<file path="config.mk">
export PLATFORM = ihp-sg13g2
export DESIGN_NAME = sm2c_seq_divider
export DESIGN_NICKNAME = d
export VERILOG_FILES = /design/src/rtl/sm2c_seq_divider.sv
export SDC_FILE = /design/constraint.sdc
export NUM_CORES = 1
export LEC_CHECK = 0
export BUFFER_PORTS_ARGS = -buffer_cell sg13g2_buf_2
export CORE_ASPECT_RATIO = 1.2
export CORE_MARGIN = 20
export CORE_UTILIZATION = 45
export CTS_BUF_LIST = sg13g2_buf_4
export CTS_CLUSTER_SIZE = 4
export DETAILED_ROUTE_END_ITERATION = 10
export GPL_ROUTABILITY_DRIVEN = 0
export GPL_TIMING_DRIVEN = 0
export PLACE_DENSITY = 0.67
export SETUP_SLACK_MARGIN = 0.5
export SLEW_MARGIN = 20
export SYNTH_ARGS = -nofsm -noshare
export SYNTH_HDL_FRONTEND = slang
export SYNTH_SLANG_ARGS = --single-unit
</file>
<file path="constraint.sdc">
create_clock -name clk -period 6.15 [get_ports clk]
set_input_delay 1.23 -clock clk [delete_from_list [all_inputs] [get_ports clk]]
set_output_delay 1.23 -clock clk [all_outputs]
set_load 0.05 [all_outputs]
</file>
<file path="src/rtl/sm2c_seq_divider.sv">
// Iterative restoring divider for signed-magnitude or 2's-complement operands.
// One subtract-and-restore step per clock; quotient and remainder are returned
// in the same format as the operands.
//
// Ports:
//   clk, rst                  clock, asynchronous active-high reset
//   div_in_valid/div_in_ready operand handshake (ready only while idle)
//   div_dividend, div_divisor operands, WIDTH bits including sign
//   div_sm2c_sel              0 = 2's complement, 1 = signed magnitude
//   div_out_valid/ready       result handshake
//   div_quotient, div_remainder results, same format as the operands
//   div_by_zero               divisor magnitude was zero
//   div_overflow              2C quotient not representable (MIN / -1)
module sm2c_seq_divider #(
    parameter int unsigned WIDTH = 32
) (
    input  logic             clk,
    input  logic             rst,
    input  logic             div_in_valid,
    output logic             div_in_ready,
    input  logic [WIDTH-1:0] div_dividend,
    input  logic [WIDTH-1:0] div_divisor,
    input  logic             div_sm2c_sel,
    output logic             div_out_valid,
    input  logic             div_out_ready,
    output logic [WIDTH-1:0] div_quotient,
    output logic [WIDTH-1:0] div_remainder,
    output logic             div_by_zero,
    output logic             div_overflow
);

    localparam int unsigned CW = $clog2(WIDTH + 1);
    localparam logic [WIDTH-1:0] MIN_NEG = {1'b1, {(WIDTH-1){1'b0}}};

    localparam logic [2:0] S_IDLE = 3'd0;
    localparam logic [2:0] S_CONV = 3'd1;
    localparam logic [2:0] S_ITER = 3'd2;
    localparam logic [2:0] S_FIX  = 3'd3;
    localparam logic [2:0] S_DONE = 3'd4;

    logic [2:0]       state_q, state_d;
    logic [WIDTH-1:0] dd_q, dd_d, dv_q, dv_d;
    logic             sel_q, sel_d;
    logic             sgn_dd_q, sgn_dd_d, sgn_dv_q, sgn_dv_d;
    logic             zero_q, zero_d;
    logic [WIDTH-1:0] dvm_q, dvm_d;
    logic [WIDTH-1:0] rem_q, rem_d;
    logic [WIDTH-1:0] quo_q, quo_d;
    logic [CW-1:0]    cnt_q, cnt_d;
    logic [WIDTH-1:0] quot_q, quot_d, remo_q, remo_d;
    logic             dbz_q, dbz_d, ovf_q, ovf_d;
    logic             in_ready_q, in_ready_d, out_valid_q, out_valid_d;

    // Working values for conversion, iteration and sign fix-up
    logic [WIDTH-1:0] ddm, dvm, sh_rem, q_fix, r_fix;
    logic [WIDTH:0]   trial;
    logic             q_sgn;

    // State and datapath registers
    always_ff @(posedge clk or posedge rst) begin
        if (rst) begin
            state_q     <= S_IDLE;
            dd_q        <= '0;
            dv_q        <= '0;
            sel_q       <= 1'b0;
            sgn_dd_q    <= 1'b0;
            sgn_dv_q    <= 1'b0;
            zero_q      <= 1'b0;
            dvm_q       <= '0;
            rem_q       <= '0;
            quo_q       <= '0;
            cnt_q       <= '0;
            quot_q      <= '0;
            remo_q      <= '0;
            dbz_q       <= 1'b0;
            ovf_q       <= 1'b0;
            in_ready_q  <= 1'b1;
            out_valid_q <= 1'b0;
        end else begin
            state_q     <= state_d;
            dd_q        <= dd_d;
            dv_q        <= dv_d;
            sel_q       <= sel_d;
            sgn_dd_q    <= sgn_dd_d;
            sgn_dv_q    <= sgn_dv_d;
            zero_q      <= zero_d;
            dvm_q       <= dvm_d;
            rem_q       <= rem_d;
            quo_q       <= quo_d;
            cnt_q       <= cnt_d;
            quot_q      <= quot_d;
            remo_q      <= remo_d;
            dbz_q       <= dbz_d;
            ovf_q       <= ovf_d;
            in_ready_q  <= in_ready_d;
            out_valid_q <= out_valid_d;
        end
    end

    // Next-state and datapath logic
    always_comb begin
        state_d  = state_q;
        dd_d     = dd_q;
        dv_d     = dv_q;
        sel_d    = sel_q;
        sgn_dd_d = sgn_dd_q;
        sgn_dv_d = sgn_dv_q;
        zero_d   = zero_q;
        dvm_d    = dvm_q;
        rem_d    = rem_q;
        quo_d    = quo_q;
        cnt_d    = cnt_q;
        quot_d   = quot_q;
        remo_d   = remo_q;
        dbz_d    = dbz_q;
        ovf_d    = ovf_q;

        // SM magnitude drops the sign bit, so -0 becomes +0; 2C MIN maps to 2^(W-1)
        ddm = sel_q ? {1'b0, dd_q[WIDTH-2:0]} : (dd_q[WIDTH-1] ? WIDTH'(-dd_q) : dd_q);
        dvm = sel_q ? {1'b0, dv_q[WIDTH-2:0]} : (dv_q[WIDTH-1] ? WIDTH'(-dv_q) : dv_q);

        // Partial remainder stays below the divisor magnitude, so the shift fits in WIDTH bits
        sh_rem = {rem_q[WIDTH-2:0], quo_q[WIDTH-1]};
        trial  = {1'b0, sh_rem} - {1'b0, dvm_q};

        q_sgn = sgn_dd_q ^ sgn_dv_q;
        if (sel_q) begin
            q_fix = (quo_q == '0) ? '0 : {q_sgn, quo_q[WIDTH-2:0]};
            r_fix = (rem_q == '0) ? '0 : {sgn_dd_q, rem_q[WIDTH-2:0]};
        end else begin
            q_fix = q_sgn    ? WIDTH'(-quo_q) : quo_q;
            r_fix = sgn_dd_q ? WIDTH'(-rem_q) : rem_q;
        end

        case (state_q)
            S_IDLE: begin
                if (div_in_valid && in_ready_q) begin
                    dd_d    = div_dividend;
                    dv_d    = div_divisor;
                    sel_d   = div_sm2c_sel;
                    state_d = S_CONV;
                end
            end
            S_CONV: begin
                sgn_dd_d = dd_q[WIDTH-1];
                sgn_dv_d = dv_q[WIDTH-1];
                dvm_d    = dvm;
                rem_d    = '0;
                quo_d    = ddm;
                cnt_d    = CW'(WIDTH);
                zero_d   = (dvm == '0);
                // Divide-by-zero skips the iterations but still passes FIX,
                // giving a fixed two-step result latency
                state_d  = (dvm == '0) ? S_FIX : S_ITER;
            end
            S_ITER: begin
                rem_d = trial[WIDTH] ? sh_rem : trial[WIDTH-1:0];
                quo_d = {quo_q[WIDTH-2:0], ~trial[WIDTH]};
                cnt_d = cnt_q - CW'(1);
                if (cnt_q == CW'(1)) begin
                    state_d = S_FIX;
                end
            end
            S_FIX: begin
                if (zero_q) begin
                    quot_d = '1;
                    remo_d = dd_q;
                    dbz_d  = 1'b1;
                    ovf_d  = 1'b0;
                end else begin
                    quot_d = q_fix;
                    remo_d = r_fix;
                    dbz_d  = 1'b0;
                    ovf_d  = !sel_q && (dd_q == MIN_NEG) && (dv_q == '1);
                end
                state_d = S_DONE;
            end
            S_DONE: begin
                if (div_out_ready) begin
                    dbz_d   = 1'b0;
                    ovf_d   = 1'b0;
                    state_d = S_IDLE;
                end
            end
            default: state_d = S_IDLE;
        endcase

        in_ready_d  = (state_d == S_IDLE);
        out_valid_d = (state_d == S_DONE);
    end

    assign div_in_ready  = in_ready_q;
    assign div_out_valid = out_valid_q;
    assign div_quotient  = quot_q;
    assign div_remainder = remo_q;
    assign div_by_zero   = dbz_q;
    assign div_overflow  = ovf_q;

endmodule

</file>
<file path="ihp-sg13g2_excerpts/config.mk">
# Excerpt of ihp-sg13g2/config.mk
# The design's config.mk overrides what is set with ?=.
export DONT_USE_CELLS += \
sg13g2_lgcp_1 \
sg13g2_sighold \
sg13g2_slgcp_1 \
sg13g2_dfrbp_2
export IO_PLACER_V ?= Metal2
export IO_PLACER_H ?= Metal3
export MIN_ROUTING_LAYER    ?= Metal2
export MAX_ROUTING_LAYER    ?= Metal5
</file>
<file path="ihp-sg13g2_excerpts/tech.lef">
# Excerpt of ihp-sg13g2/lef/sg13g2_tech.lef
LAYER Metal2
  TYPE ROUTING ;
  DIRECTION VERTICAL ;
  PITCH 0.48 ;
  WIDTH 0.20 ;
END Metal2
LAYER Metal3
  TYPE ROUTING ;
  DIRECTION HORIZONTAL ;
  PITCH 0.42 ;
  WIDTH 0.20 ;
END Metal3
LAYER Metal4
  TYPE ROUTING ;
  DIRECTION VERTICAL ;
  PITCH 0.48 ;
  WIDTH 0.20 ;
END Metal4
LAYER Metal5
  TYPE ROUTING ;
  DIRECTION HORIZONTAL ;
  PITCH 0.42 ;
  WIDTH 0.20 ;
END Metal5
# Excerpt of ihp-sg13g2/lef/sg13g2_stdcell.lef
SITE CoreSite
  CLASS CORE ;
  SIZE 0.48 BY 3.78 ;
END CoreSite
</file>
<file path="ihp-sg13g2_excerpts/setRC.tcl">
# Excerpt of ihp-sg13g2/setRC.tcl
# Resistance in kohm and capacitance in pF, per um of wire. Final timing uses extracted values instead.
set_layer_rc -layer Metal2 -resistance 2.53519E-03 -capacitance 1.69121E-04
set_layer_rc -layer Metal3 -resistance 1.54329E-03 -capacitance 1.82832E-04
set_layer_rc -layer Metal4 -resistance 6.31424E-04 -capacitance 1.66454E-04
set_layer_rc -layer Metal5 -resistance 6.84051E-04 -capacitance 8.57431E-05
set_wire_rc -signal -resistance 2.07259E-03 -capacitance 1.73072E-04
set_wire_rc -clock -resistance 2.48603E-03 -capacitance 1.44812E-04
</file>
<file path="ihp-sg13g2_excerpts/cells.lib">
/* Parts of the Liberty data used for synthesis and timing (excerpt, values as in the source). It
   holds, for a selection of cell families, the type with the most instances after synthesis of the
   first run. It also covers part of the worst setup path after layout of the first run. Some of
   that path's arcs have their delay table, with only the index points near the path's slews and
   loads. Everything else is left out. */
/* ihp-sg13g2/lib/sg13g2_stdcell_typ_1p20V_25C.lib */
library (sg13g2_stdcell_typ_1p20V_25C) {
  delay_model : table_lookup;
  capacitive_load_unit (1,pf);
  leakage_power_unit : "1pW";
  time_unit : "1ns";
  voltage_unit : "1V";
  nom_temperature : 25;
  nom_voltage : 1.2;
  operating_conditions (sg13g2_stdcell_typ_1p20V_25C) {
    process : 1;
    temperature : 25;
    voltage : 1.2;
  }
  lu_table_template (TIMING_DELAY_7x7ds1) {
    variable_1 : input_net_transition;
    variable_2 : total_output_net_capacitance;
  }
  cell (sg13g2_and3_1) {
    area : 12.7008;
    pin (X) {
      direction : "output";
      function : "(A*B*C)";
      timing () {
        related_pin : "B";
        timing_sense : positive_unate;
        timing_type : combinational;
        cell_fall (TIMING_DELAY_7x7ds1) {
          index_1 ("0.0186, 0.0966, 0.174, 0.3294");
          index_2 ("0.001, 0.0234, 0.039");
          values ( \
            "0.0656577, 0.1233, 0.158554", \
            "0.102498, 0.161188, 0.196473", \
            "0.126763, 0.187159, 0.222501", \
            "0.161503, 0.22569, 0.261164" \
          );
        }
      }
    }
    pin (A) {
      direction : "input";
      capacitance : 0.00253572;
    }
    pin (B) {
      direction : "input";
      capacitance : 0.00251441;
    }
    pin (C) {
      direction : "input";
      capacitance : 0.00252248;
    }
  }
  cell (sg13g2_buf_1) {
    area : 7.2576;
    cell_leakage_power : 110.317;
    pin (X) {
      direction : "output";
      function : "A";
    }
    pin (A) {
      direction : "input";
      capacitance : 0.00226339;
    }
  }
  cell (sg13g2_buf_2) {
    area : 9.072;
    pin (X) {
      direction : "output";
      function : "A";
      timing () {
        related_pin : "A";
        timing_sense : positive_unate;
        timing_type : combinational;
        cell_fall (TIMING_DELAY_7x7ds1) {
          index_1 ("0.0186, 0.0966, 0.174");
          index_2 ("0.001, 0.0468");
          values ( \
            "0.0610477, 0.122568", \
            "0.0973287, 0.160149", \
            "0.121182, 0.185907" \
          );
        }
      }
    }
    pin (A) {
      direction : "input";
      capacitance : 0.00261926;
    }
  }
  cell (sg13g2_dfrbpq_1) {
    area : 48.9888;
    cell_leakage_power : 510.516;
    pin (Q) {
      direction : "output";
      function : "IQ";
    }
    pin (CLK) {
      direction : "input";
      capacitance : 0.00276968;
    }
    pin (D) {
      direction : "input";
      capacitance : 0.00141962;
    }
    pin (RESET_B) {
      direction : "input";
      capacitance : 0.00508666;
    }
    ff (IQ,IQN) {
      clear : "RESET_B'";
      clocked_on : "CLK";
      next_state : "D";
    }
  }
  cell (sg13g2_nor2_1) {
    area : 7.2576;
    pin (Y) {
      direction : "output";
      function : "!(A+B)";
      timing () {
        related_pin : "A";
        timing_sense : negative_unate;
        timing_type : combinational;
        cell_fall (TIMING_DELAY_7x7ds1) {
          index_1 ("0.0966, 0.174, 0.3294");
          index_2 ("0.001, 0.0234");
          values ( \
            "0.0514367, 0.123247", \
            "0.0665129, 0.158645", \
            "0.0866908, 0.21205" \
          );
        }
      }
    }
    pin (A) {
      direction : "input";
      capacitance : 0.00304068;
    }
    pin (B) {
      direction : "input";
      capacitance : 0.00291906;
    }
  }
  cell (sg13g2_o21ai_1) {
    area : 9.072;
    cell_leakage_power : 126.64;
    pin (Y) {
      direction : "output";
      function : "!((A1+A2)*B1)";
      timing () {
        related_pin : "A1";
        timing_sense : negative_unate;
        timing_type : combinational;
        cell_rise (TIMING_DELAY_7x7ds1) {
          index_1 ("0.174, 0.3294");
          index_2 ("0.001, 0.0234");
          values ( \
            "0.113884, 0.283765", \
            "0.14018, 0.334521" \
          );
        }
      }
    }
    pin (A1) {
      direction : "input";
      capacitance : 0.00337155;
    }
    pin (A2) {
      direction : "input";
      capacitance : 0.0033406;
    }
    pin (B1) {
      direction : "input";
      capacitance : 0.00320963;
    }
  }
}
</file>
Use of the excerpt's cells after synthesis of the first run --
Cells by type:
- dfrbpq_1 | number 240, total area 11757.3 um2
- buf_1 | number 208, total area 1509.6 um2
- o21ai_1 | number 183, total area 1660.2 um2
- nor2_1 | number 147, total area 1066.9 um2
- buf_2 | number 30, total area 272.2 um2
- and3_1 | number 4, total area 50.8 um2
- types not in the excerpt (27) | number 978, total area 10444.3 um2
- all cells | number 1790, total area 26761.2 um2

Cell delays on the worst setup path of the routed design of the first run --
Extracted parasitics: loads include the wires, and delays are computed at the effective capacitance, not at the whole load.
Start of the path: kind flip-flop to flip-flop, launch clock arrival 0.4198 ns
Arc by arc:
- dfrbpq_1 | pins CLK -> Q, edges rise -> fall, wire delay to the input 0.0000 ns, input slew 0.0418 ns, load capacitance 0.0038 pF, arc delay 0.1724 ns, arrival at the output 0.5921 ns
- buf_2 | pins A -> X, edges fall -> fall, wire delay to the input 0.0000 ns, input slew 0.0220 ns, load capacitance 0.0157 pF, arc delay 0.0822 ns, arrival at the output 0.6744 ns
- buf_1 | pins A -> X, edges fall -> fall, wire delay to the input 0.0002 ns, input slew 0.0360 ns, load capacitance 0.0518 pF, arc delay 0.1786 ns, arrival at the output 0.8532 ns
- nand2b_1 | pins A_N -> Y, edges fall -> fall, wire delay to the input 0.0007 ns, input slew 0.1646 ns, load capacitance 0.0178 pF, arc delay 0.1850 ns, arrival at the output 1.0389 ns
- and3_1 | pins B -> X, edges fall -> fall, wire delay to the input 0.0002 ns, input slew 0.1161 ns, load capacitance 0.0039 pF, arc delay 0.1162 ns, arrival at the output 1.1553 ns
- a221oi_1 | pins A2 -> Y, edges fall -> rise, wire delay to the input 0.0000 ns, input slew 0.0262 ns, load capacitance 0.0032 pF, arc delay 0.1416 ns, arrival at the output 1.2970 ns
- buf_1 | pins A -> X, edges rise -> rise, wire delay to the input 0.0000 ns, input slew 0.1098 ns, load capacitance 0.0164 pF, arc delay 0.1321 ns, arrival at the output 1.4291 ns
- and3_1 | pins C -> X, edges rise -> rise, wire delay to the input 0.0001 ns, input slew 0.0759 ns, load capacitance 0.0036 pF, arc delay 0.1331 ns, arrival at the output 1.5623 ns
- a21oi_1 | pins A1 -> Y, edges rise -> fall, wire delay to the input 0.0000 ns, input slew 0.0345 ns, load capacitance 0.0317 pF, arc delay 0.1765 ns, arrival at the output 1.7388 ns
- o21ai_1 | pins A1 -> Y, edges fall -> rise, wire delay to the input 0.0010 ns, input slew 0.1974 ns, load capacitance 0.0041 pF, arc delay 0.1421 ns, arrival at the output 1.8819 ns
- buf_2 | pins A -> X, edges rise -> rise, wire delay to the input 0.0000 ns, input slew 0.0929 ns, load capacitance 0.0232 pF, arc delay 0.1260 ns, arrival at the output 2.0079 ns
- a221oi_1 | pins B1 -> Y, edges rise -> fall, wire delay to the input 0.0004 ns, input slew 0.0585 ns, load capacitance 0.0033 pF, arc delay 0.0720 ns, arrival at the output 2.0803 ns
- buf_2 | pins A -> X, edges fall -> fall, wire delay to the input 0.0000 ns, input slew 0.0694 ns, load capacitance 0.0207 pF, arc delay 0.1114 ns, arrival at the output 2.1917 ns
- a21oi_1 | pins A2 -> Y, edges fall -> rise, wire delay to the input 0.0001 ns, input slew 0.0444 ns, load capacitance 0.0136 pF, arc delay 0.1389 ns, arrival at the output 2.3307 ns
- buf_4 | pins A -> X, edges rise -> rise, wire delay to the input 0.0003 ns, input slew 0.1355 ns, load capacitance 0.0193 pF, arc delay 0.1427 ns, arrival at the output 2.4737 ns
- buf_1 | pins A -> X, edges rise -> rise, wire delay to the input 0.0004 ns, input slew 0.0404 ns, load capacitance 0.0563 pF, arc delay 0.2155 ns, arrival at the output 2.6896 ns
- buf_4 | pins A -> X, edges rise -> rise, wire delay to the input 0.0021 ns, input slew 0.2336 ns, load capacitance 0.0255 pF, arc delay 0.1802 ns, arrival at the output 2.8719 ns
- buf_1 | pins A -> X, edges rise -> rise, wire delay to the input 0.0000 ns, input slew 0.0498 ns, load capacitance 0.0520 pF, arc delay 0.2078 ns, arrival at the output 3.0797 ns
- nor2_1 | pins A -> Y, edges rise -> fall, wire delay to the input 0.0018 ns, input slew 0.2165 ns, load capacitance 0.0060 pF, arc delay 0.0945 ns, arrival at the output 3.1760 ns
- xnor2_1 | pins B -> Y, edges fall -> fall, wire delay to the input 0.0001 ns, input slew 0.0626 ns, load capacitance 0.0049 pF, arc delay 0.1061 ns, arrival at the output 3.2822 ns
- o21ai_1 | pins A2 -> Y, edges fall -> rise, wire delay to the input 0.0000 ns, input slew 0.0644 ns, load capacitance 0.0021 pF, arc delay 0.0838 ns, arrival at the output 3.3660 ns
At the end point: data arrival time 3.3660 ns, data required time 6.4360 ns, setup slack 3.0699 ns

==> results of run 1 <==
## metal layers
layer	global-route usage	share of wire	routed length, um
Metal2	0.262	0.51	32500
Metal5	0	0.0014	91
Metal3	0.150	0.41	26200
Metal4	0.00887	0.071	4480
## cell type report
| class | count | area, um2 |
|---|---|---|
| Timing Repair Buffer | 264 | 2160 |
| Multi-Input combinational cell | 1183 | 12400 |
| Clock buffer | 81 | 1180 |
| Fill cell | 3422 | 27900 |
| Inverter | 116 | 631 |
| Buffer | 251 | 2000 |
| Sequential cell | 240 | 11800 |
## sequential cells by signal (all words and copies together), names as in the netlist
name           count
state_q            2
quo_q             32
rem_q             32
sgn_dv_q           1
div_quotient      32
cnt_q              6
div_remainder     32
div_out_valid      1
dv_q              32
div_in_ready       1
div_overflow       1
sel_q              1
sgn_dd_q           1
dd_q              32
div_by_zero        1
dvm_q             32
zero_q             1
## final timing paths
| check | end | cells past startpoint |
|---|---|---|
| min in group asynchronous | rem_q[27]$_DFFE_PP0P_ | 3 |
| max in group asynchronous | dv_q[11]$_DFFE_PP0P_ | 6 |
| worst max-delay path | rem_q[19]$_DFFE_PP0P_ | 20 |
| worst max register to register | rem_q[19]$_DFFE_PP0P_ | 20 |
| worst min register to register | div_remainder[20]$_DFFE_PP0P_ | 2 |
| worst min-delay path | div_remainder[20]$_DFFE_PP0P_ | 2 |
## report_power, final
part	switching (uW)	internal, uW
sequential	181	3110
clock	419	479
combinational	2580	1610
total	3180	5200
## cells in the mapped netlist (all sizes together) (9+ instances only)
| master | n |
|---|---|
| nor4 | 24 |
| a22oi | 79 |
| nor2b | 43 |
| or2 | 19 |
| dfrbpq | 240 |
| a21oi | 86 |
| nand2 | 151 |
| a21o | 12 |
| mux2 | 72 |
| nand3 | 22 |
| and2 | 19 |
| xor2 | 56 |
| buf | 251 |
| inv | 116 |
| nand2b | 42 |
| o21ai | 183 |
| nor3 | 42 |
| or3 | 9 |
| or4 | 13 |
| nor2 | 148 |
| nand4 | 30 |
| xnor2 | 109 |
| a221oi | 11 |
## critical path: cells and delay by family (launching register included)
family,cells,cell delay [ns]
XOR/XNOR,1,0.11
buffers and inverters,9,1.38
flip-flops,1,0.17
AND/OR/NAND/NOR,4,0.53
AO/OA/AOI/OAI,6,0.75
## through the flow
step / instance area, um2 / utilization / hold slack (ns) / setup slack (ns)
4_1_cts: 30100 / 0.519 / 0.291 / 3.08
5_1_grt: 30100 / 0.519 / 0.305 / 2.83
2_1_floorplan: 26800 / - / 0.272 / 0.654
6_report: 30100 / 0.519 / 0.292 / 3.07
3_3_place_gp: 28000 / 0.483 / 0.273 / -0.974
3_5_place_dp: 28900 / 0.499 / 0.279 / 3.11
## cell families after synthesis
logic type      after synthesis
buf+inv                     367
xor+xnor                    165
mux                          72
simple gates                575
compound gates              371
flops                       240
==> metrics.cfg, run 1 <==
[global_routing]
antenna_found_initial = 0
grt_overflow = 0
grt_max_degree = 17
grt_pass1_wl_um = 94200
first_global_vias = 13000
grt.total_usage = 0.102

[pwr]
cellPowerDensity_nw_per_um2 = 278
total_power_uw = 8380
peakVddDrop_uv = 4350
power.leakage_uw = 1.88

[clock_network]
h-tree-depth = 4
root_buffer = buf_4
cts_resized = 0
holdBufCountCts = 0
path_clk_slew_ns = 0.04
clk-insertion-delay-late_ns = 0.42
clock-sinks = 240
numCtsBuffers = 77
cts_tree = built
cts_setup_buffers = 0
clockBufferDepth = 3

[critical_path]
cp-startpoint = rem_q[6]$_DFFE_PP0P_
worst_path_max_delay_cell = buf_1
reg2reg_setup_slack_ns = 3.07
cp_max_fo = 8
max_stage_delay_ns = 0.22
end_kind = register
crit_top_cell = buf_1
path_cells = buf_2 > buf_1 > nand2b_1 > and3_1 > a221oi_1 > buf_1 > and3_1 > a21oi_1 > o21ai_1 > buf_2 > a221oi_1 > buf_2 > a21oi_1 > buf_4 > buf_1 > buf_4 > buf_1 > nor2_1 > xnor2_1 > o21ai_1
path_class = register to register
crit_required_ns = 6.44
timing.rr.start = rem_q[6]$_DFFE_PP0P_
crit_path_start_kind = register
crit_arrival_ns = 3.37

[drt]
drt_iter0_markers = 827
via_per_inst = 6.29
vias = 13400
wl_per_cell_um = 29.6
firstDrtPassIters = 6
detail-route-antenna-nets = 0
wl_um = 63200
drc = 0

[floorplan]
fp.dieH_um = 307
ios = 137
die_w_um = 263
coreArea_um2 = 58000
initial_core_util = 0.462
rows = 69
well_tap_count = 0
dieArea_um2 = 80700

[sta]
min_period_ns = 3.08
rsz0062_at_grt = no
drv_slew = 0
drv_fanout = 1
clock_skew_ns = 0.0238
setup_violations = 0
tightestPinTransition_ns = 0.364
tns_ns = 0
finalHoldViolations = 0
period_share = 0.501
fmax_ghz = 0.325
max_slew_margin = 0.855

[place]
io_buffers = 136
hpwlAfterDp_um = 50800
post-place-cells = 2054

[logic_synthesis]
ys.flop_type = dfrbpq_1
synth_compound_area_frac = 0.135
synth_nets = 1859
synth_area_um2 = 26800
seq_area_frac_synth = 0.439
synth_comb_area_leader = simple AND/OR/NAND/NOR gates
synth_xor_area_frac = 0.0895
synth.top_cell.area_share = 0.439
synth.area.top_cells = dfrbpq_1 44%, o21ai_1 6.2%, xnor2_1 5.9%
synth_warnings = 1
synth_mux_area_frac = 0.0488
ys_ff_latch = 240
syn_area_per_cell_um2 = 15.0
synthSimpleGateAreaFrac = 0.189
yosysTopAreaCell = dfrbpq_1
yosys.cell_types.count = 33
netlist_instances = 1790

[final_layout]
finish.cell_count_without_fillers = 2135
layout_commonest_cell = buf_1
fin_nets = 2202
mostFrequentLayoutCells = 336 x buf_1, 240 x dfrbpq_1, 183 x o21ai_1, 166 x buf_2, 151 x nand2_1
area_delta_synth_final_pct = 12.5
drive_gt1_frac = 0.129
diodes = 0

[job]
maxCapViolCount = 0

[hold_path]
hold_start = div_remainder[20]$_DFFE_PP0P_
hp-class = register to register

[status]
violations = max-fanout violations
status = complete, but fails checks

Power figures use the tool's default switching activity.
==> run 2: changes to the inputs <==
--- a/config.mk
+++ b/config.mk
@@ -14,7 +14,7 @@
 export DETAILED_ROUTE_END_ITERATION = 10
 export GPL_ROUTABILITY_DRIVEN = 0
 export GPL_TIMING_DRIVEN = 0
-export PLACE_DENSITY = 0.67
+export PLACE_DENSITY = 0.7
 export SETUP_SLACK_MARGIN = 0.5
 export SLEW_MARGIN = 20
 export SYNTH_ARGS = -nofsm -noshare
==> constraint.sdc (replaced) <==
create_clock -name clk -period 2.7 [get_ports clk]
set_input_delay 0.54 -clock clk [delete_from_list [all_inputs] [get_ports clk]]
set_output_delay 0.54 -clock clk [all_outputs]
set_load 0.05 [all_outputs]
==> run 2 against run 1 <==
Effect of this change: power rose to 2.5 times the previous value; setup slack worse by 3.2 ns; via count up 9.0%; sequential share of layout area down 3.4 points; highest routed layer unchanged; the flow finishes with violations (max-fanout violations, negative setup slack); clock power up 130%; critical path depth up 11; die area unchanged; routed wire length up 8.1%; global-route usage up 0.45 points; sequential cell count unchanged.
==> metrics.cfg, run 2 (same netlist as run 1, synthesis figures left out) <==
[final_layout]
area_delta_synth_final_pct = 23.1
mostFrequentLayoutCells = 464 x buf_1, 238 x dfrbpq_1, 203 x buf_2, 183 x o21ai_1, 136 x nand2_1
fin_nets = 2403  ; +9.1%
layout_commonest_cell = buf_1
diodes = 0  ; unchanged
drive_gt1_frac = 0.188  ; +0.0594
fin_util = 0.568  ; +0.0491
final_area_um2 = 32900  ; +9.5%
n_fill_cell = 3125  ; -8.7%

[place]
placed_area_um2 = 28900  ; about the same
hpwlAfterDp_um = 50200  ; -1.1%
io_buffers = 136  ; unchanged

[drt]
drc = 0  ; unchanged
via_per_inst = 6.26  ; -0.46%
drt_iter0_markers = 1048  ; +27%
firstDrtPassIters = 4  ; -2
wl_per_cell_um = 29.2  ; -1.3%
vias = 14600  ; +9.0%
wl_um = 68400  ; +8.1%
detail-route-antenna-nets = 0  ; unchanged

[critical_path]
crit_top_cell = buf_1
max_stage_delay_ns = 0.20  ; -0.02 ns
cp_num_buf_inv = 25  ; +16
reg2reg_to = dvm_q[9]$_DFFE_PP0P_
crit_family = buffers and inverters
worst_path_max_delay_cell = or4_1
cp_max_fo = 3  ; -5
rr_worst_depth = 31  ; +55%
timing.rr.start = dv_q[1]$_DFFE_PP0P_
crit_required_ns = 2.99  ; -3.45 ns
crit_arrival_ns = 3.11  ; -0.26 ns
path_class = register to register
reg2reg_setup_slack_ns = -0.12  ; -3.19 ns
crit_path_start_kind = register
end_kind = register

[pwr]
seqPwrFrac = 0.356  ; -0.037
cellPowerDensity_nw_per_um2 = 643  ; +130%
power_frac_clock = 0.097  ; -0.010
peakVddDrop_uv = 21500  ; +400%
power.leakage_uw = 1.78  ; -5.4%
switching_share = 0.375  ; -0.00407
comb_power_share = 0.547  ; +0.047
p_switching_uw = 7950  ; +150%
p_int_uw = 13200  ; +150%

[sta]
min_period_ns = 2.82  ; -0.257 ns
finalHoldViolations = 0  ; unchanged
period_share = 1.05  ; +0.545
rsz0062_at_grt = yes
tightestPinTransition_ns = 0.413  ; +0.0494 ns
drv_slew = 0  ; unchanged
fin_ws_ns = -0.123  ; -3.19 ns
max_slew_margin = 0.835  ; -0.0197
setup_violations = 5  ; +5
fmax_ghz = 0.354  ; +9.1%
clock_skew_ns = 0.0231  ; -0.000675 ns
whs_ns = 0.287  ; -0.00538 ns
drv_fanout = 1  ; unchanged

[status]
status = complete, but fails checks
violations = max-fanout violations, negative setup slack

[global_routing]
grt_max_degree = 17  ; unchanged
grt.busiest_layer = Metal2
grt_use_metal3 = 0.153  ; +0.00278
gr-usage-metal4 = 0.0145  ; +0.00565
grt_overflow = 0  ; unchanged
grtUsagemetal2 = 0.274  ; +0.0112
grt_pass1_wl_um = 98800  ; +4.9%
antenna_found_initial = 0  ; unchanged
grt.total_usage = 0.106  ; +0.00449
first_global_vias = 13700  ; +5.5%

[floorplan]
dieArea_um2 = 80700  ; unchanged
initial_core_util = 0.462  ; unchanged
well_tap_count = 0  ; unchanged
rows = 69  ; unchanged
die_w_um = 263  ; unchanged
fp.dieH_um = 307  ; unchanged
ios = 137  ; unchanged
coreArea_um2 = 58000  ; unchanged

[hold_path]
holdPathEnd = div_remainder[6]$_DFFE_PP0P_
hold_start = div_remainder[6]$_DFFE_PP0P_
min_path_cells = 2  ; unchanged
hp-class = register to register

[clock_network]
h-tree-depth = 4  ; unchanged
clockBufferDepth = 3  ; unchanged
clock-sinks = 240  ; unchanged
path_clk_slew_ns = 0.04  ; about the same
clk-insertion-delay-late_ns = 0.43  ; about the same
cts_tree = built
holdBufCountCts = 0  ; unchanged
numCtsBuffers = 78  ; +1.3%
root_buffer = buf_4

[job]
maxCapViolCount = 0  ; unchanged

-- run 2: what timing repair did --
action | 4_1_cts | 5_1_grt
gates resized for setup | 104 | 124
setup endpoints to repair | 58 | 83
setup buffers | 130 | 70
pin swaps | 65 | 88
endpoints found under the hold margin | 0 | 0
-- run 2: final cells by class --
class	count	area [um2]	share of cell area
Clock inverter	3	18.1	0.000551
Timing Repair Buffer	464	4220	0.128
Clock buffer	81	1180	0.0357
Inverter	116	642	0.0195
Sequential cell	240	11800	0.357
Multi-Input combinational cell	1183	12800	0.388
Buffer	251	2330	0.0707
-- run 2: tightest hold or removal path, cell delays in order, from the launching register on --
cell and delay, ns:
dfrbpq_1 0.18, nand2_1 0.04, o21ai_1 0.04
-- run 2: worst max path at each step --
stage               depth (start not counted)                    to  slack [ns]             startpoint
CTS                                        17    zero_q$_DFFE_PP0P_        0.16    dv_q[0]$_DFFE_PP0P_
global route                               31  dvm_q[9]$_DFFE_PP0P_       -0.26    dv_q[1]$_DFFE_PP0P_
global placement                           15  rem_q[0]$_DFFE_PP0P_        0.15  rem_q[12]$_DFFE_PP0P_
detailed placement                         18  rem_q[8]$_DFFE_PP0P_       -0.38  rem_q[12]$_DFFE_PP0P_
finish                                     31  dvm_q[9]$_DFFE_PP0P_       -0.12    dv_q[1]$_DFFE_PP0P_
floorplan                                  17    zero_q$_DFFE_PP0P_        0.50    dv_q[1]$_DFFE_PP0P_
-- run 2: per-layer routing --
layer | vias to the layer above | routed length (um)
Metal2 | 6661 | 34500
Metal5 | - | 153
Metal3 | 773 | 27100
Metal4 | 25 | 6660
Metal1 | 7182 | -
-- run 2: power by group through the flow --
stage	clock (uW)	combinational (uW)	sequential (uW)
after detailed placement	0	9410	7570
final	2060	11600	7540
after global routing	2240	12500	7640
after global placement	0	8880	7560
after floorplan	0	6160	8160
after CTS	2060	10300	7530
-- run 2: metrics by stage --
stage               cells  setup WS (ns)  TNS (ns)  total power, uW
global route         2338         -0.260     -1.43            22400
CTS                  2268          0.162         0            19900
detailed placement   2054         -0.382     -4.71            17000
finish               2338         -0.123    -0.313            21200
global placement     1926          0.152         0            16400
floorplan            1790          0.498         0            14300
